$ cat src/rtl/bcd_grant_arbiter.sv
// Round-robin arbiter for 10 requesters sharing a 4-to-10 decoder; grants as BCD code plus one-hot.
// Optional BCD_ARB_FIXED_PRIO_EN: replace round-robin search with fixed lowest-index priority.
module bcd_grant_arbiter #(
  parameter int unsigned HOLD_MAX = 15,
  parameter int unsigned CNT_W    = 8
) (
  input  logic       clk,
  input  logic       rst,
  input  logic [9:0] req,
  input  logic       done,
  output logic [3:0] gnt_code,
  output logic       gnt_valid,
  output logic [9:0] gnt_onehot,
  output logic       timeout
);

  typedef enum logic {IDLE, GRANT} state_t;

  state_t           state;
  logic [CNT_W-1:0] hold_cnt;
  logic [3:0]       winner;
  logic             owner_req;
  logic             at_limit;

`ifdef BCD_ARB_FIXED_PRIO_EN
  // Lowest active index wins; scanning downward lets the lowest overwrite.
  always_comb begin
    winner = '0;
    for (int i = 9; i >= 0; i--) begin
      if (req[4'(i)]) winner = 4'(i);
    end
  end
`else
  logic [3:0] last;
  logic [3:0] idx;
  logic       found;

  // Search from last+1 with decimal wrap, so the previous owner is considered last.
  always_comb begin
    winner = '0;
    found  = 1'b0;
    idx    = '0;
    for (int i = 1; i <= 10; i++) begin
      idx = 4'((int'(last) + i) % 10);
      if (!found && req[idx]) begin
        winner = idx;
        found  = 1'b1;
      end
    end
  end
`endif

  assign owner_req = req[gnt_code];
  assign at_limit  = (hold_cnt == CNT_W'(HOLD_MAX));

  always_ff @(posedge clk) begin
    if (rst) begin
      state      <= IDLE;
      gnt_code   <= '0;
      gnt_valid  <= 1'b0;
      gnt_onehot <= '0;
      timeout    <= 1'b0;
      hold_cnt   <= '0;
`ifndef BCD_ARB_FIXED_PRIO_EN
      last       <= 4'd9;
`endif
    end else begin
      timeout <= 1'b0;
      case (state)
        IDLE: begin
          if (|req) begin
            gnt_code   <= winner;
            gnt_onehot <= 10'b1 << winner;
            gnt_valid  <= 1'b1;
            hold_cnt   <= CNT_W'(1);
            state      <= GRANT;
          end else begin
            gnt_valid  <= 1'b0;
            gnt_onehot <= '0;
          end
        end
        GRANT: begin
          if (done || !owner_req || at_limit) begin
            gnt_valid  <= 1'b0;
            gnt_onehot <= '0;
            // Timeout only when the hold limit alone forced the release.
            timeout    <= !done && owner_req;
`ifndef BCD_ARB_FIXED_PRIO_EN
            last       <= gnt_code;
`endif
            state      <= IDLE;
          end else begin
            hold_cnt <= hold_cnt + CNT_W'(1);
          end
        end
      endcase
    end
  end

endmodule

$ cat config.mk
export PLATFORM = ihp-sg13g2
export DESIGN_NAME = bcd_grant_arbiter
export DESIGN_NICKNAME = d
export VERILOG_FILES = /design/src/rtl/bcd_grant_arbiter.sv
export SDC_FILE = /design/constraint.sdc
export NUM_CORES = 1
export LEC_CHECK = 0
export ABC_AREA = 1
export ABC_CLOCK_PERIOD_IN_PS = 2110
export CAP_MARGIN = 20
export CORE_MARGIN = 17
export CORE_UTILIZATION = 36
export CTS_CLUSTER_SIZE = 5
export DETAILED_ROUTE_END_ITERATION = 8
export DONT_BUFFER_PORTS = 1
export SLEW_MARGIN = 20
export SYNTH_ARGS = -nofsm -noshare
export SYNTH_HDL_FRONTEND = slang
export SYNTH_SLANG_ARGS = --single-unit
$ cat constraint.sdc
create_clock -name clk -period 2.11 [get_ports clk]
set_clock_uncertainty 0.15 [all_clocks]
set_input_delay 0.3165 -clock clk [delete_from_list [all_inputs] [get_ports clk]]
set_output_delay 0.3165 -clock clk [all_outputs]
set_load 0.01 [all_outputs]
$ cat ihp-sg13g2_excerpts/config.mk
# Some lines of ihp-sg13g2/config.mk
# The design's config.mk overrides what is set with ?=.
export DONT_USE_CELLS += \
sg13g2_lgcp_1 \
sg13g2_sighold \
sg13g2_slgcp_1 \
sg13g2_dfrbp_2
export IO_PLACER_V ?= Metal2
export IO_PLACER_H ?= Metal3
export CORE_MARGIN ?= 17.5
export PLACE_DENSITY ?= 0.65
export MIN_ROUTING_LAYER    ?= Metal2
export MAX_ROUTING_LAYER    ?= Metal5
$ cat ihp-sg13g2_excerpts/tech.lef
# Some lines of ihp-sg13g2/lef/sg13g2_tech.lef
LAYER Metal1
  TYPE ROUTING ;
  DIRECTION HORIZONTAL ;
  PITCH 0.42 ;
  WIDTH 0.16 ;
END Metal1
LAYER Metal2
  TYPE ROUTING ;
  DIRECTION VERTICAL ;
  PITCH 0.48 ;
  WIDTH 0.20 ;
END Metal2
LAYER Metal3
  TYPE ROUTING ;
  DIRECTION HORIZONTAL ;
  PITCH 0.42 ;
  WIDTH 0.20 ;
END Metal3
LAYER Metal4
  TYPE ROUTING ;
  DIRECTION VERTICAL ;
  PITCH 0.48 ;
  WIDTH 0.20 ;
END Metal4
LAYER Metal5
  TYPE ROUTING ;
  DIRECTION HORIZONTAL ;
  PITCH 0.42 ;
  WIDTH 0.20 ;
END Metal5
# Some lines of ihp-sg13g2/lef/sg13g2_stdcell.lef
SITE CoreSite
  CLASS CORE ;
  SIZE 0.48 BY 3.78 ;
END CoreSite
$ cat ihp-sg13g2_excerpts/setRC.tcl
# Some lines of ihp-sg13g2/setRC.tcl
# Resistance in kohm and capacitance in pF, per um of wire. Final timing uses extracted values instead.
set_layer_rc -layer Metal2 -resistance 2.53519E-03 -capacitance 1.69121E-04
set_layer_rc -layer Metal3 -resistance 1.54329E-03 -capacitance 1.82832E-04
set_layer_rc -layer Metal4 -resistance 6.31424E-04 -capacitance 1.66454E-04
set_layer_rc -layer Metal5 -resistance 6.84051E-04 -capacitance 8.57431E-05
set_wire_rc -signal -resistance 2.07259E-03 -capacitance 1.73072E-04
set_wire_rc -clock -resistance 2.48603E-03 -capacitance 1.44812E-04
$ cat ihp-sg13g2_excerpts/cells.lib
/* Excerpt of the cell library that the flow read, with its values unchanged. Cells: for some kinds
   of gate, the type with the most instances after synthesis (run 1). It also covers part of the
   worst setup path after layout (run 1). Some of that path's arcs have their delay table, in full.
   The other tables are samples, cut to their first index points. Everything else is left out. */
/* ihp-sg13g2/lib/sg13g2_stdcell_typ_1p20V_25C.lib */
library (sg13g2_stdcell_typ_1p20V_25C) {
  delay_model : table_lookup;
  capacitive_load_unit (1,pf);
  leakage_power_unit : "1pW";
  time_unit : "1ns";
  voltage_unit : "1V";
  nom_temperature : 25;
  nom_voltage : 1.2;
  operating_conditions (sg13g2_stdcell_typ_1p20V_25C) {
    process : 1;
    temperature : 25;
    voltage : 1.2;
  }
  power_lut_template (POWER_7x7ds1) {
    variable_1 : input_transition_time;
    variable_2 : total_output_net_capacitance;
  }
  lu_table_template (TIMING_DELAY_7x7ds1) {
    variable_1 : input_net_transition;
    variable_2 : total_output_net_capacitance;
  }
  cell (sg13g2_a21oi_1) {
    area : 9.072;
    cell_leakage_power : 114.477;
    pin (Y) {
      direction : "output";
      function : "!((A1*A2)+B1)";
    }
    pin (A1) {
      direction : "input";
      capacitance : 0.00301392;
      rise_capacitance : 0.00298592;
      fall_capacitance : 0.00304192;
    }
    pin (A2) {
      direction : "input";
      capacitance : 0.00304949;
      rise_capacitance : 0.00309582;
      fall_capacitance : 0.00300316;
    }
    pin (B1) {
      direction : "input";
      capacitance : 0.00287829;
      rise_capacitance : 0.0029488;
      fall_capacitance : 0.00280779;
    }
  }
  cell (sg13g2_dfrbpq_2) {
    area : 50.8032;
    pin (Q) {
      direction : "output";
      function : "IQ";
      timing () {
        related_pin : "CLK";
        timing_sense : non_unate;
        timing_type : rising_edge;
        cell_rise (TIMING_DELAY_7x7ds1) {
          index_1 ("0.0186, 0.0966, 0.174, 0.3294, 0.6408, 1.263, 2.5074");
          index_2 ("0.001, 0.0468, 0.078, 0.1296, 0.216, 0.36, 0.6");
          values ( \
            "0.167479, 0.239245, 0.282804, 0.354412, 0.474129, 0.673521, 1.006", \
            "0.205028, 0.276785, 0.320311, 0.392013, 0.511729, 0.711206, 1.04357", \
            "0.230715, 0.302456, 0.345941, 0.417511, 0.537241, 0.736556, 1.0695", \
            "0.269105, 0.340814, 0.384362, 0.455974, 0.575667, 0.774967, 1.10725", \
            "0.3243, 0.396061, 0.439583, 0.511148, 0.630938, 0.830225, 1.16242", \
            "0.400433, 0.47233, 0.515871, 0.587529, 0.707205, 0.906748, 1.23883", \
            "0.502744, 0.575123, 0.618683, 0.690349, 0.810033, 1.00941, 1.34157" \
          );
        }
      }
    }
    pin (CLK) {
      direction : "input";
      capacitance : 0.00277906;
      rise_capacitance : 0.00297907;
      fall_capacitance : 0.00254571;
    }
    pin (D) {
      direction : "input";
      capacitance : 0.00142328;
      rise_capacitance : 0.00141333;
      fall_capacitance : 0.00143324;
    }
    pin (RESET_B) {
      direction : "input";
      capacitance : 0.00513072;
      rise_capacitance : 0.00514108;
      fall_capacitance : 0.00512209;
    }
    ff (IQ,IQN) {
      clear : "RESET_B'";
      clocked_on : "CLK";
      next_state : "D";
    }
  }
  cell (sg13g2_inv_1) {
    area : 5.4432;
    cell_leakage_power : 63.0032;
    pin (Y) {
      direction : "output";
      function : "!(A)";
    }
    pin (A) {
      direction : "input";
      capacitance : 0.00286745;
      rise_capacitance : 0.0029192;
      fall_capacitance : 0.00281571;
    }
  }
  cell (sg13g2_nand2_1) {
    area : 7.2576;
    cell_leakage_power : 81.2456;
    pin (Y) {
      direction : "output";
      function : "!(A*B)";
      internal_power () {
        related_pin : "B";
        rise_power (POWER_7x7ds1) {
          index_1 ("0.0186, 0.0966, 0.174");
          index_2 ("0.001, 0.0234");
          values ( \
            "0.00191815, 0.00206323", \
            "0.00176814, 0.00192937", \
            "0.00188254, 0.00186873" \
          );
        }
      }
    }
    pin (A) {
      direction : "input";
      capacitance : 0.00288593;
      rise_capacitance : 0.00292764;
      fall_capacitance : 0.00284422;
    }
    pin (B) {
      direction : "input";
      capacitance : 0.00297812;
      rise_capacitance : 0.00309603;
      fall_capacitance : 0.0028602;
    }
  }
  cell (sg13g2_nand3_1) {
    area : 9.072;
    pin (Y) {
      direction : "output";
      function : "!(A*B*C)";
      timing () {
        related_pin : "B";
        timing_sense : negative_unate;
        timing_type : combinational;
        cell_fall (TIMING_DELAY_7x7ds1) {
          index_1 ("0.0186, 0.0966, 0.174, 0.3294, 0.6408, 1.263, 2.5074");
          index_2 ("0.001, 0.0234, 0.039, 0.0648, 0.108, 0.18, 0.3");
          values ( \
            "0.0533148, 0.188643, 0.281644, 0.435409, 0.692412, 1.12095, 1.83511", \
            "0.0793009, 0.223065, 0.316535, 0.470481, 0.727995, 1.15692, 1.87092", \
            "0.0964369, 0.254611, 0.349713, 0.504202, 0.761771, 1.19054, 1.9057", \
            "0.119542, 0.308527, 0.411013, 0.569884, 0.82877, 1.25777, 1.97299", \
            "0.151558, 0.395689, 0.514605, 0.689952, 0.960926, 1.39386, 2.10871", \
            "0.19783, 0.52577, 0.675432, 0.886294, 1.19177, 1.65365, 2.38264", \
            "0.268195, 0.709684, 0.911292, 1.18024, 1.55747, 2.09096, 2.88425" \
          );
        }
      }
    }
    pin (A) {
      direction : "input";
      capacitance : 0.00287977;
      rise_capacitance : 0.00291574;
      fall_capacitance : 0.0028438;
    }
    pin (B) {
      direction : "input";
      capacitance : 0.00300949;
      rise_capacitance : 0.00311491;
      fall_capacitance : 0.00290407;
    }
    pin (C) {
      direction : "input";
      capacitance : 0.00297917;
      rise_capacitance : 0.00310025;
      fall_capacitance : 0.00285809;
    }
  }
  cell (sg13g2_nor2_1) {
    area : 7.2576;
    cell_leakage_power : 82.9235;
    pin (Y) {
      direction : "output";
      function : "!(A+B)";
      internal_power () {
        related_pin : "B";
        rise_power (POWER_7x7ds1) {
          index_1 ("0.0186, 0.0966");
          index_2 ("0.001, 0.0234");
          values ( \
            "0.00214703, 0.00254861", \
            "0.00206685, 0.00230515" \
          );
        }
      }
    }
    pin (A) {
      direction : "input";
      capacitance : 0.00304068;
      rise_capacitance : 0.00301218;
      fall_capacitance : 0.00306918;
    }
    pin (B) {
      direction : "input";
      capacitance : 0.00291906;
      rise_capacitance : 0.00299277;
      fall_capacitance : 0.00284534;
    }
  }
  cell (sg13g2_nor2_2) {
    area : 10.8864;
    pin (Y) {
      direction : "output";
      function : "!(A+B)";
      timing () {
        related_pin : "B";
        timing_sense : negative_unate;
        timing_type : combinational;
        cell_rise (TIMING_DELAY_7x7ds1) {
          index_1 ("0.0186, 0.0966, 0.174, 0.3294, 0.6408, 1.263, 2.5074");
          index_2 ("0.001, 0.0234, 0.039, 0.0648, 0.108, 0.18, 0.3");
          values ( \
            "0.0310609, 0.0993172, 0.144975, 0.219761, 0.344584, 0.552478, 0.899323", \
            "0.0515849, 0.133242, 0.179925, 0.255235, 0.380412, 0.588677, 0.935714", \
            "0.062146, 0.161613, 0.212425, 0.289809, 0.415365, 0.623506, 0.970105", \
            "0.0767924, 0.204997, 0.266687, 0.354271, 0.486423, 0.696637, 1.04305", \
            "0.0960221, 0.26652, 0.346924, 0.456857, 0.612191, 0.839146, 1.19266", \
            "0.121341, 0.34647, 0.454533, 0.599503, 0.797765, 1.07213, 1.46405", \
            "0.153764, 0.45101, 0.594452, 0.790402, 1.05603, 1.41106, 1.90204" \
          );
        }
      }
    }
    pin (A) {
      direction : "input";
      capacitance : 0.00580332;
      rise_capacitance : 0.0057576;
      fall_capacitance : 0.00584904;
    }
    pin (B) {
      direction : "input";
      capacitance : 0.00560432;
      rise_capacitance : 0.00575112;
      fall_capacitance : 0.00545751;
    }
  }
}
* The excerpt's cells in the synthesized netlist (run 1)
** Cells by type
- nand2_1 :: count 96, total area 696.7 µm²
- inv_1 :: count 67, total area 364.7 µm²
- nor2_1 :: count 66, total area 479.0 µm²
- a21oi_1 :: count 46, total area 417.3 µm²
- nand3_1 :: count 38, total area 344.7 µm²
- nor2_2 :: count 12, total area 130.6 µm²
- other types (24) :: count 168, total area 2835.7 µm²
- total :: count 493, total area 5268.8 µm²

* Slew, load and delay along the final worst setup path (run 1)
Extracted parasitics: loads include the wires, and delays are computed at the effective capacitance, not at the whole load.
** Launch
- Kind :: register -> register
- Launch clock arrival :: 0.2194 ns
** Arcs
- dfrbpq_2 :: timing arc CLK -> Q, edge in and out rise -> rise, input wire delay 0.0000 ns, input slew 0.0381 ns, fanout 6, load 0.0263 pF, cell delay 0.2164 ns
- nand2_2 :: timing arc B -> Y, edge in and out rise -> fall, input wire delay 0.0002 ns, input slew 0.0648 ns, fanout 5, load 0.0356 pF, cell delay 0.1286 ns
- inv_4 :: timing arc A -> Y, edge in and out fall -> rise, input wire delay 0.0003 ns, input slew 0.1186 ns, fanout 2, load 0.0114 pF, cell delay 0.0447 ns
- nor2_2 :: timing arc B -> Y, edge in and out rise -> fall, input wire delay 0.0001 ns, input slew 0.0355 ns, fanout 4, load 0.0177 pF, cell delay 0.0478 ns
- buf_1 :: timing arc A -> X, edge in and out fall -> fall, input wire delay 0.0002 ns, input slew 0.0395 ns, fanout 1, load 0.0065 pF, cell delay 0.0752 ns
- nor2_2 :: timing arc B -> Y, edge in and out fall -> rise, input wire delay 0.0001 ns, input slew 0.0299 ns, fanout 1, load 0.0067 pF, cell delay 0.0518 ns
- nand2_2 :: timing arc B -> Y, edge in and out rise -> fall, input wire delay 0.0000 ns, input slew 0.0458 ns, fanout 4, load 0.0170 pF, cell delay 0.0781 ns
- buf_1 :: timing arc A -> X, edge in and out fall -> fall, input wire delay 0.0002 ns, input slew 0.0836 ns, fanout 2, load 0.0081 pF, cell delay 0.0979 ns
- nand3_1 :: timing arc C -> Y, edge in and out fall -> rise, input wire delay 0.0001 ns, input slew 0.0357 ns, fanout 1, load 0.0048 pF, cell delay 0.0496 ns
- nand3_1 :: timing arc B -> Y, edge in and out rise -> fall, input wire delay 0.0000 ns, input slew 0.0416 ns, fanout 1, load 0.0044 pF, cell delay 0.0818 ns
- nand3_1 :: timing arc A -> Y, edge in and out fall -> rise, input wire delay 0.0000 ns, input slew 0.0647 ns, fanout 2, load 0.0118 pF, cell delay 0.0758 ns
- nand2_2 :: timing arc A -> Y, edge in and out rise -> fall, input wire delay 0.0002 ns, input slew 0.0689 ns, fanout 2, load 0.0128 pF, cell delay 0.0704 ns
- [2 not listed]
- nor2_2 :: timing arc A -> Y, edge in and out fall -> rise, input wire delay 0.0002 ns, input slew 0.2102 ns, fanout 3, load 0.0164 pF, cell delay 0.1406 ns
- nand2_2 :: timing arc A -> Y, edge in and out rise -> fall, input wire delay 0.0002 ns, input slew 0.1029 ns, fanout 3, load 0.0154 pF, cell delay 0.0884 ns
- buf_1 :: timing arc A -> X, edge in and out fall -> fall, input wire delay 0.0001 ns, input slew 0.0684 ns, fanout 1, load 0.0079 pF, cell delay 0.0909 ns
- nor2b_2 :: timing arc A -> Y, edge in and out fall -> rise, input wire delay 0.0001 ns, input slew 0.0347 ns, fanout 2, load 0.0068 pF, cell delay 0.0526 ns
- buf_1 :: timing arc A -> X, edge in and out rise -> rise, input wire delay 0.0001 ns, input slew 0.0474 ns, fanout 1, load 0.0065 pF, cell delay 0.0781 ns
- nand2_2 :: timing arc A -> Y, edge in and out rise -> fall, input wire delay 0.0000 ns, input slew 0.0362 ns, fanout 3, load 0.0103 pF, cell delay 0.0538 ns
- nand3_1 :: timing arc C -> Y, edge in and out fall -> rise, input wire delay 0.0000 ns, input slew 0.0448 ns, fanout 4, load 0.0219 pF, cell delay 0.1056 ns
- buf_1 :: timing arc A -> X, edge in and out rise -> rise, input wire delay 0.0002 ns, input slew 0.1078 ns, fanout 1, load 0.0067 pF, cell delay 0.1028 ns
- nand2_2 :: timing arc A -> Y, edge in and out rise -> fall, input wire delay 0.0001 ns, input slew 0.0390 ns, fanout 1, load 0.0070 pF, cell delay 0.0470 ns
- nor2_2 :: timing arc A -> Y, edge in and out fall -> rise, input wire delay 0.0001 ns, input slew 0.0357 ns, fanout 1, load 0.0084 pF, cell delay 0.0672 ns
- nor2b_2 :: timing arc A -> Y, edge in and out rise -> fall, input wire delay 0.0001 ns, input slew 0.0535 ns, fanout 1, load 0.0075 pF, cell delay 0.0383 ns
- nor2_2 :: timing arc A -> Y, edge in and out fall -> rise, input wire delay 0.0000 ns, input slew 0.0296 ns, fanout 1, load 0.0026 pF, cell delay 0.0476 ns
** At the end point
- Arrival :: 2.4216 ns
- Required time :: 2.0705 ns
- Setup slack :: -0.3511 ns

==> results of run 1 <==
## cell usage in the layout (no fill, tap or decap), drive strengths merged
cell type	synthesis	final
a21o	1	1
a21oi	49	49
a221oi	1	1
a22oi	6	6
and2	4	4
and3	1	1
buf	12	222
dfrbpq	29	29
dlygate4sd3	0	2
inv	73	76
nand2	112	112
nand2b	3	3
nand3	38	38
nand4	4	4
nor2	78	78
nor2b	20	20
nor3	19	19
nor4	5	5
o21ai	36	36
tiehi	1	29
xnor2	1	1
## synth_stat cells
cell | instances | area share (%)
buf_16 | 1 | 0.86
nor2b_2 | 3 | 0.72
nand3_1 | 38 | 6.5
buf_4 | 1 | 0.28
dfrbpq_1 | 29 | 27
nand2_2 | 16 | 3.3
xnor2_1 | 1 | 0.28
nor3_1 | 19 | 3.3
a221oi_1 | 1 | 0.28
nor4_1 | 5 | 1.0
a21oi_1 | 46 | 7.9
inv_1 | 67 | 6.9
nand2b_1 | 3 | 0.52
a21o_1 | 1 | 0.24
inv_2 | 5 | 0.69
and2_1 | 4 | 0.69
buf_2 | 3 | 0.52
a22oi_1 | 6 | 1.2
nand4_1 | 4 | 0.83
nor2_1 | 66 | 9.1
nand2_1 | 96 | 13
tiehi | 1 | 0.14
nor2_2 | 12 | 2.5
buf_1 | 5 | 0.69
nor2b_1 | 17 | 2.9
buf_8 | 2 | 0.90
and3_1 | 1 | 0.24
o21ai_1 | 36 | 6.2
a21oi_2 | 3 | 0.83
inv_4 | 1 | 0.21
## final cells by class
class	instances	area [um^2]
repair buffers	211	1610
inverters	73	421
fillers	930	6850
multi-input cells	378	3410
flip-flops and latches	29	1430
clock buffers	13	160
tie cells	29	210
clock inverters	3	16.3
## power by group through the flow
stage               Clock [mW]  Sequential [mW]  Combinational, mW
floorplan                    0            0.954               1.42
global placement             0            0.998               2.17
detailed placement           0             1.00               2.21
CTS                      0.331            0.994               2.48
global route             0.357             1.01               2.94
finish                   0.324            0.997               2.64
## how the worst min path moves through the flow
stage               endpoint   startpoint  slack (ns)
2_1_floorplan    hold_cnt[3]  hold_cnt[3]        0.13
3_3_place_gp     hold_cnt[3]  hold_cnt[3]        0.14
3_5_place_dp     hold_cnt[3]  hold_cnt[3]        0.14
4_1_cts        gnt_onehot[2]          rst      -0.005
5_1_grt        gnt_onehot[5]          rst       -0.02
6_report       gnt_onehot[2]          rst      -0.008
## sequential cells by signal (all words and copies together), names as in the netlist
register	count
gnt_onehot	10
gnt_code	4
hold_cnt	8
last	4
gnt_valid	1
timeout	1
state	1
## repair_timing
action                                  CTS  global route
gates resized for setup                  34            17
endpoints found under the setup margin   14            16
pin swaps                                28            17
hold endpoints to repair                  4            13
setup buffers                            37            12
## per-stage QoR
stage                     TNS [ns]  power (mW)  hold WS, ns  util [%]
after CTS                    -2.46        3.81     -0.00462      50.0
after floorplan             -0.219        2.37        0.133         -
final                        -3.94        3.96     -0.00770      51.4
after detailed placement     -3.24        3.21        0.144      46.1
after global placement       -2.27        3.17        0.144      46.1
after global routing         -6.47        4.31      -0.0232      51.4
## logic make-up after synthesis
logic type	Yosys count	synth area share, %
compound gates	93	16.7
xor+xnor	1	0.275
buf+inv	85	11.1
flops	29	27.0
other cells	1	0.138
simple gates	284	44.9
## metal layers
layer | up-vias | part of all wire, % | global-route usage [%]
Metal5 | - | 0 | 0
Metal2 | 1752 | 53 | 21.5
Metal1 | 2059 | - | -
Metal4 | 0 | 6.1 | 0.285
Metal3 | 153 | 41 | 11.8
==> run metrics, run 1 <==
max-fanout violation count=0; RSZ-0062 raised after global routing=yes; Final Max Tran Viols=0; via count=3964; Clk pwr share=between 8 and 9%; max-cap violations=0; largest net degree at the start of global routing=19; post-synthesis register bit count=29; RR Endpoint=gnt_onehot[2]; CTS root buf=buf_4; Metal3 wire len=5730 um; failing checks=negative hold slack, negative setup slack; nets=744; Area Growth Syn to Fin=37.8%; Synth Instances=493; Finished Cell Area=between 7000 and 8000 um^2; Worst path top cell family by delay=simple AND/OR/NAND/NOR gates; kind of start point of the critical path=flop; IO Count=29; Metal4 WL=around 860 um; Final Hold Viols=5; Place WS=-0.281 ns; Crit Path Class=flop to flop; VDD IR max=0.00824 V; CP Depth=25; PwrDens=about 550 nW/um^2; Die Y=155 um; final setup margin=-0.351 ns; initial cell density of the core=37.3%; Sw Ratio=44.5%; Cell Int Power=2.20 mW; Clock Latency Late Sink=0.22 ns; Die Footprint=24000 um^2; library cells used by synthesis=30; Avg Cell Area, Syn=around 11 um^2; row cnt=31; r2r startpoint=last[0]; drt initial violations=207; CTS max path bufs=2; initial antenna violation count=0; DP Area=6510 um^2; Die Wd=155 um; total track usage=8.09%; Reg clk slew, reported paths=0.04 ns; Leak=444 nW; FF-to-FF path depth=25; well tap count=0; Max FO, Critical Path=6; vias per cell=5.39; combinational power share=66.7%; drt drc=0; final setup violating endpoints=14; dpl cells=671; Post-Route WL=14100 um; DP HPWL=around 11000 um; CTS Buf Count=9; Hold WS=-0.00770 ns; Non-Filler Instances=736; TritonCTS clock tree=built; Yosys Warn Count=1; Slew HR=85.8%; Final min period=2.46 ns; GPL Wtd Cong=0.478; Initial DRT Pass Iterations=4; Worst Path Required=2.07 ns; Worst setup endpoint=gnt_onehot[2]; Buffers & Inverters on Critical Path=6; DR WL/cell=19.1 um; sequential share of power=25.2%; r2r setup slk=-0.35 ns; CTS H-Tree Depth=3; grt total ovfl=0; Metal2 wire length=7470 um; Worst Hold Class=input pin to flop; P_sw=roughly 1.8 mW; critical path arrival=2.42 ns; hold depth=1; sequential share of the synthesized area=27.0%; slowest stage delay, CP=between 0.2 and 0.25 ns; worst-margin pin slew=0.355 ns; antenna-violating nets left=0; layout cell share with drive strength beyond 1=15.6%; Synth Cell Area=5270 um^2; CP max stage cell=dfrbpq_2; CTS Sinks=29; fmax=0.406 GHz; CORE AREA=14100 um^2; worst setup path start=last[0]; first-pass GRT wire length=between 20000 and 25000 um; Final period util=117%; status=finished with violations; antenna cells=0; vias in the first global route=between 3000 and 4000; Buffers on Ports=0; CP endpoint kind=flop
Note: power is estimated with default switching activity, not from simulation.
==> run 2: changes to the inputs <==
HOLD_SLACK_MARGIN = 0.08   (was default)
MAX_ROUTING_LAYER = Metal4   (was default)
==> run metrics, run 2 (synthesis results as in run 1) <==
final setup violating endpoints=14 (unchanged); drt initial violations=216 (+4.3%); antenna cells=0 (unchanged); r2r startpoint=last[0]; Initial DRT Pass Iterations=5 (+1); worst-margin pin slew=0.239 ns (-0.117 ns); Leak=442 nW (-0.44%); Metal2 wire length=7570 um (+1.4%); most frequent cells in the layout=buf_1, nand2_1, inv_1, nor2_1, a21oi_1; TritonCTS clock tree=built; Metal3 wire len=5680 um (-0.98%); # hold bufs at CTS=5; grt total ovfl=0 (unchanged); Worst Path Required=2.07 ns (about the same); HP Start=rst; Post-Route WL=14100 um (+0.26%); largest reg by FF count=gnt_onehot; VDD IR max=0.00819 V (-0.59%); well tap count=0 (unchanged); Total Power=3.97 mW (+0.15%); Metal4 WL=848 um (-1.6%); RSZ-0062 raised after global routing=yes; worst setup path start=last[0]; Die Y=155 um (unchanged); max reg flops=10 (unchanged); final setup TNS=-3.84 ns (+0.103 ns); first-pass GRT wire length=22700 um (+0.70%); Final Max Tran Viols=0 (unchanged); total track usage=11.3% (+3.2 points); Area Growth Syn to Fin=38.8%; CTS Buf Count=9 (unchanged); Worst Hold Class=input pin to flop; Final Hold Viols=4 (-1); GPL Wtd Cong=0.591 (+24%); drt drc=0 (unchanged); Clock Latency Late Sink=0.22 ns (about the same); row cnt=31 (unchanged); CORE AREA=14100 um^2 (unchanged); PwrDens=543 nW/um^2 (-0.54%); Final min period=2.45 ns (-0.00620 ns); Max FO, Critical Path=6 (unchanged); vias per cell=5.37 (-0.23%); CTS Sinks=29 (unchanged); Final period util=116% (-0.29 points); kind of start point of the critical path=flop; CTS H-Tree Depth=3 (unchanged); Buffers on Ports=0 (unchanged); CTS max path bufs=2 (unchanged); Die Wd=155 um (unchanged); Reg clk slew, reported paths=0.04 ns (about the same); CP endpoint kind=flop; commonest non-fill, non-tap cell in the layout=buf_1; via count=3971 (+0.18%); CTS root buf=buf_4; max-fanout violation count=0 (unchanged); Crit Path Class=flop to flop; initial cell density of the core=37.3% (unchanged); DR WL/cell=19.1 um (-0.15%); Finished Cell Area=7310 um^2 (+0.70%); IO Count=29 (unchanged); biggest registers after layout=gnt_onehot x10, hold_cnt x8; final setup margin=-0.345 ns (+0.00620 ns); DP Area=6510 um^2 (unchanged); vias in the first global route=3769 (+1.9%); fmax=0.407 GHz (+0.25%); max-cap violations=0 (unchanged); nets=747 (+0.40%); Hold WS=-0.00561 ns (+0.00209 ns); Slew HR=90.5% (+4.7 points); antenna-violating nets left=0 (unchanged); DP HPWL=11000 um (unchanged); status=finished with violations; failing checks=negative hold slack, negative setup slack; Die Footprint=24000 um^2 (unchanged); Place WS=-0.281 ns (unchanged); largest net degree at the start of global routing=19 (unchanged); critical path arrival=2.41 ns (about the same); initial antenna violation count=0 (unchanged); layout cell share with drive strength beyond 1=15.6% (-0.063 points)
-- run 2: cell count changes in the layout (fill, tap and decap cells not counted), sizes merged --
cell / previous run / this run
dlygate4sd3: 2 / 5
-- run 2: timing repair --
action / 4_1_cts / 5_1_grt
hold endpoints to repair: 16 / 11
gates resized for setup: 34 / 17
setup buffers: 37 / 12
cloned: 0 / 0
setup endpoints to repair: 14 / 17
pin swaps: 28 / 17
-- run 2: area by class of cell --
type / count / area (um^2)
flip-flops and latches: 29 / 1430
fillers: 926 / 6800
tie cells: 29 / 210
clock inverters: 3 / 16.3
repair buffers: 214 / 1660
clock buffers: 13 / 160
inverters: 73 / 419
multi-input cells: 378 / 3420
-- run 2: routing by layer --
layer / GRT usage [%] / part of all wire, % / vias to the layer above
Metal1: - / - / 2064
Metal2: 21.6 / 54 / 1762
Metal3: 11.8 / 40 / 145
Metal4: 0.285 / 6.0 / 0
Metal5: - / 0 / -
-- run 2: path summary, 6_finish.rpt --
check	cells past startpoint	to	slack [ns]
setup / recovery	25	gnt_onehot[2]	-0.34
hold reg to reg	2	hold_cnt[3]	0.16
hold / removal	1	gnt_onehot[2]	-0.006
setup reg to reg	25	gnt_onehot[2]	-0.34
-- run 2: power by group --
| group | switching [mW] | total (mW) | internal, mW |
|---|---|---|---|
| combinational | 1.52 | 2.65 | 1.13 |
| clock | 0.144 | 0.325 | 0.181 |
| sequential | 0.0980 | 0.996 | 0.898 |
-- run 2: metrics by stage --
| stage | std cells | util (%) |
|---|---|---|
| detailed placement | 671 | 46.1 |
| floorplan | 521 | - |
| CTS | 727 | 50.6 |
| finish | 739 | 51.8 |
| global placement | 671 | 46.1 |
| global route | 739 | 51.8 |
-- run 2: critical path, cell delays in order, from the launching register on --
cell	delay, ns
dfrbpq_2	0.22
nand2_2	0.13
inv_4	0.04
nor2_2	0.05
buf_1	0.07
nor2_2	0.05
nand2_2	0.08
buf_1	0.10
nand3_1	0.05
nand3_1	0.08
nand3_1	0.08
nand2_2	0.07
nor2_2	0.07
nand4_1	0.20
nor2_2	0.14
nand2_2	0.09
buf_1	0.09
nor2b_2	0.05
buf_1	0.08
nand2_2	0.05
nand3_1	0.10
buf_1	0.10
nand2_2	0.05
nor2_2	0.07
nor2b_2	0.04
nor2_2	0.05
==> run 3: changes to the inputs <==
CELL_PAD_IN_SITES_DETAIL_PLACEMENT = 1   (was default)
CELL_PAD_IN_SITES_GLOBAL_PLACEMENT = 1   (was default)
PLACE_DENSITY_LB_ADDON = 0.1   (was default)
REMOVE_ABC_BUFFERS = 1   (was default)
==> run metrics, run 3 (synthesis results as in run 1) <==
status=finished with violations; failing checks=negative hold slack, negative setup slack; RSZ-0062 raised after global routing=yes; biggest registers after layout=gnt_onehot x10, hold_cnt x8; Post-Route WL=16700 um (+18%); Buffers on Ports=0 (unchanged); Die Wd=155 um (unchanged); CP max stage cell=dfrbpq_2; Final Hold Viols=9 (+5); row cnt=31 (unchanged); drt drc=0 (unchanged); commonest non-fill, non-tap cell in the layout=buf_1; final setup violating endpoints=14 (unchanged); total track usage=13.3% (+2.0 points); DP Area=6480 um^2 (-0.47%); CTS Buf Count=9 (unchanged); CTS root buf=buf_4; max reg flops=10 (unchanged); Clock Latency Late Sink=0.22 ns (about the same); Worst path top cell family by delay=simple AND/OR/NAND/NOR gates; final setup margin=-0.418 ns (-0.0727 ns); antenna cells=0 (unchanged); CP endpoint kind=flop; Max FO, Critical Path=5 (-1); dpl cells=668 (-0.45%); well tap count=0 (unchanged); Non-Filler Instances=733 (-0.81%); CP Depth=25 (unchanged); CTS Sinks=29 (unchanged); kind of start point of the critical path=flop; vias per cell=5.52 (+2.7%); VDD IR max=0.0114 V (+39%); largest net degree at the start of global routing=19 (unchanged); worst-margin pin slew=0.320 ns (+0.0814 ns); Worst setup endpoint=gnt_onehot[2]; Crit Path Class=flop to flop; Initial DRT Pass Iterations=4 (-1); Leak=359 nW (-19%); CTS H-Tree Depth=3 (unchanged); max-fanout violation count=0 (unchanged); Final period util=120% (+3.4 points); Final Max Tran Viols=0 (unchanged); # hold bufs at CTS=6 (+1); largest reg by FF count=gnt_onehot; DP HPWL=13200 um (+20%); Final min period=2.53 ns (+0.0727 ns); via count=4046 (+1.9%); slowest stage delay, CP=0.21 ns (about the same); Hold WS=-0.0105 ns (-0.00484 ns); r2r setup slk=-0.42 ns (-0.07 ns); first-pass GRT wire length=26700 um (+18%); CP most frequent cell=nor2_2; final setup TNS=-5.15 ns (-1.31 ns); Slew HR=87.2% (-3.2 points); Reg clk slew, reported paths=0.04 ns (about the same); max-cap violations=0 (unchanged); Fill cells=1183 (+28%); Finished Cell Area=7400 um^2 (+1.2%); drt initial violations=170 (-21%); IO Count=29 (unchanged); Area Growth Syn to Fin=40.5%; r2r startpoint=last[0]; Die Y=155 um (unchanged); fmax=0.396 GHz (-2.9%); RR Endpoint=gnt_onehot[2]; CTS max path bufs=2 (unchanged); most frequent cells in the layout=buf_1, nand2_1, inv_1, nor2_1, nand3_1; TritonCTS clock tree=built; critical path arrival=2.49 ns (+0.08 ns); initial cell density of the core=37.3% (unchanged); vias in the first global route=4224 (+12%); grt total ovfl=0 (unchanged); DR WL/cell=22.8 um (+19%); Buffers & Inverters on Critical Path=8 (+2); Worst Path Required=2.07 ns (about the same); initial antenna violation count=0 (unchanged); Die Footprint=24000 um^2 (unchanged); GPL Wtd Cong=0.637 (+7.8%); FF-to-FF path depth=25 (unchanged); CORE AREA=14100 um^2 (unchanged); worst setup path start=last[0]; PwrDens=564 nW/um^2 (+3.9%); antenna-violating nets left=0 (unchanged); nets=745 (-0.27%); layout cell share with drive strength beyond 1=18.0% (+2.4 points); Worst Hold Class=input pin to flop
run 3: cell types whose count changed in the layout (fill, tap and decap cells not counted), sizes merged:
cell,delta
dlygate4sd3,+1
buf,-7
run 3: worst min path at each step:
stage                start       endpoint  cells after the start  slack [ns]
2_1_floorplan  hold_cnt[3]    hold_cnt[3]                      2        0.13
3_3_place_gp   hold_cnt[3]    hold_cnt[3]                      2        0.15
3_5_place_dp   hold_cnt[3]    hold_cnt[3]                      2        0.17
4_1_cts                rst  gnt_onehot[2]                      1       -0.01
5_1_grt                rst  gnt_onehot[1]                      1       -0.03
6_report               rst  gnt_onehot[1]                      1       -0.01
run 3: stage by stage:
step	utilization, %	total power, mW	setup slack [ns]
after floorplan	-	2.28	-0.191
after global placement	45.9	3.22	-0.360
after detailed placement	45.9	3.30	-0.518
after CTS	50.4	3.91	-0.304
after global routing	52.4	4.53	-0.579
final	52.4	4.17	-0.418
run 3: cell type report:
class	count	area (um^2)	area share, %
Tie cell	29	210	2.84
Inverter	73	426	5.76
Clock buffer	9	131	1.77
Sequential cell	29	1430	19.3
Clock inverter	3	16.3	0.221
Timing Repair Buffer	212	1720	23.2
Multi-Input combinational cell	378	3470	46.8
run 3: what timing repair did:
action                                 CTS  global route
setup buffers                           33            17
pin swaps                               34            38
resized for setup                       40            38
setup endpoints to repair               16            22
endpoints found under the hold margin   17            11
run 3: where the power goes:
group	total (mW)	switching (mW)	internal, mW
Sequential	0.996	0.0978	0.898
Clock	0.310	0.150	0.160
Combinational	2.87	1.66	1.20
Total	4.17	1.91	2.26
run 3: routing by layer:
| layer | vias to the layer above | wire length [um] | track usage, % | share of wire (%) |
|---|---|---|---|---|
| Metal4 | 0 | 784 | 0.380 | 4.7 |
| Metal3 | 106 | 6940 | 14.4 | 42 |
| Metal5 | - | 0 | - | 0 |
| Metal2 | 1873 | 8950 | 24.8 | 54 |
| Metal1 | 2067 | - | - | - |
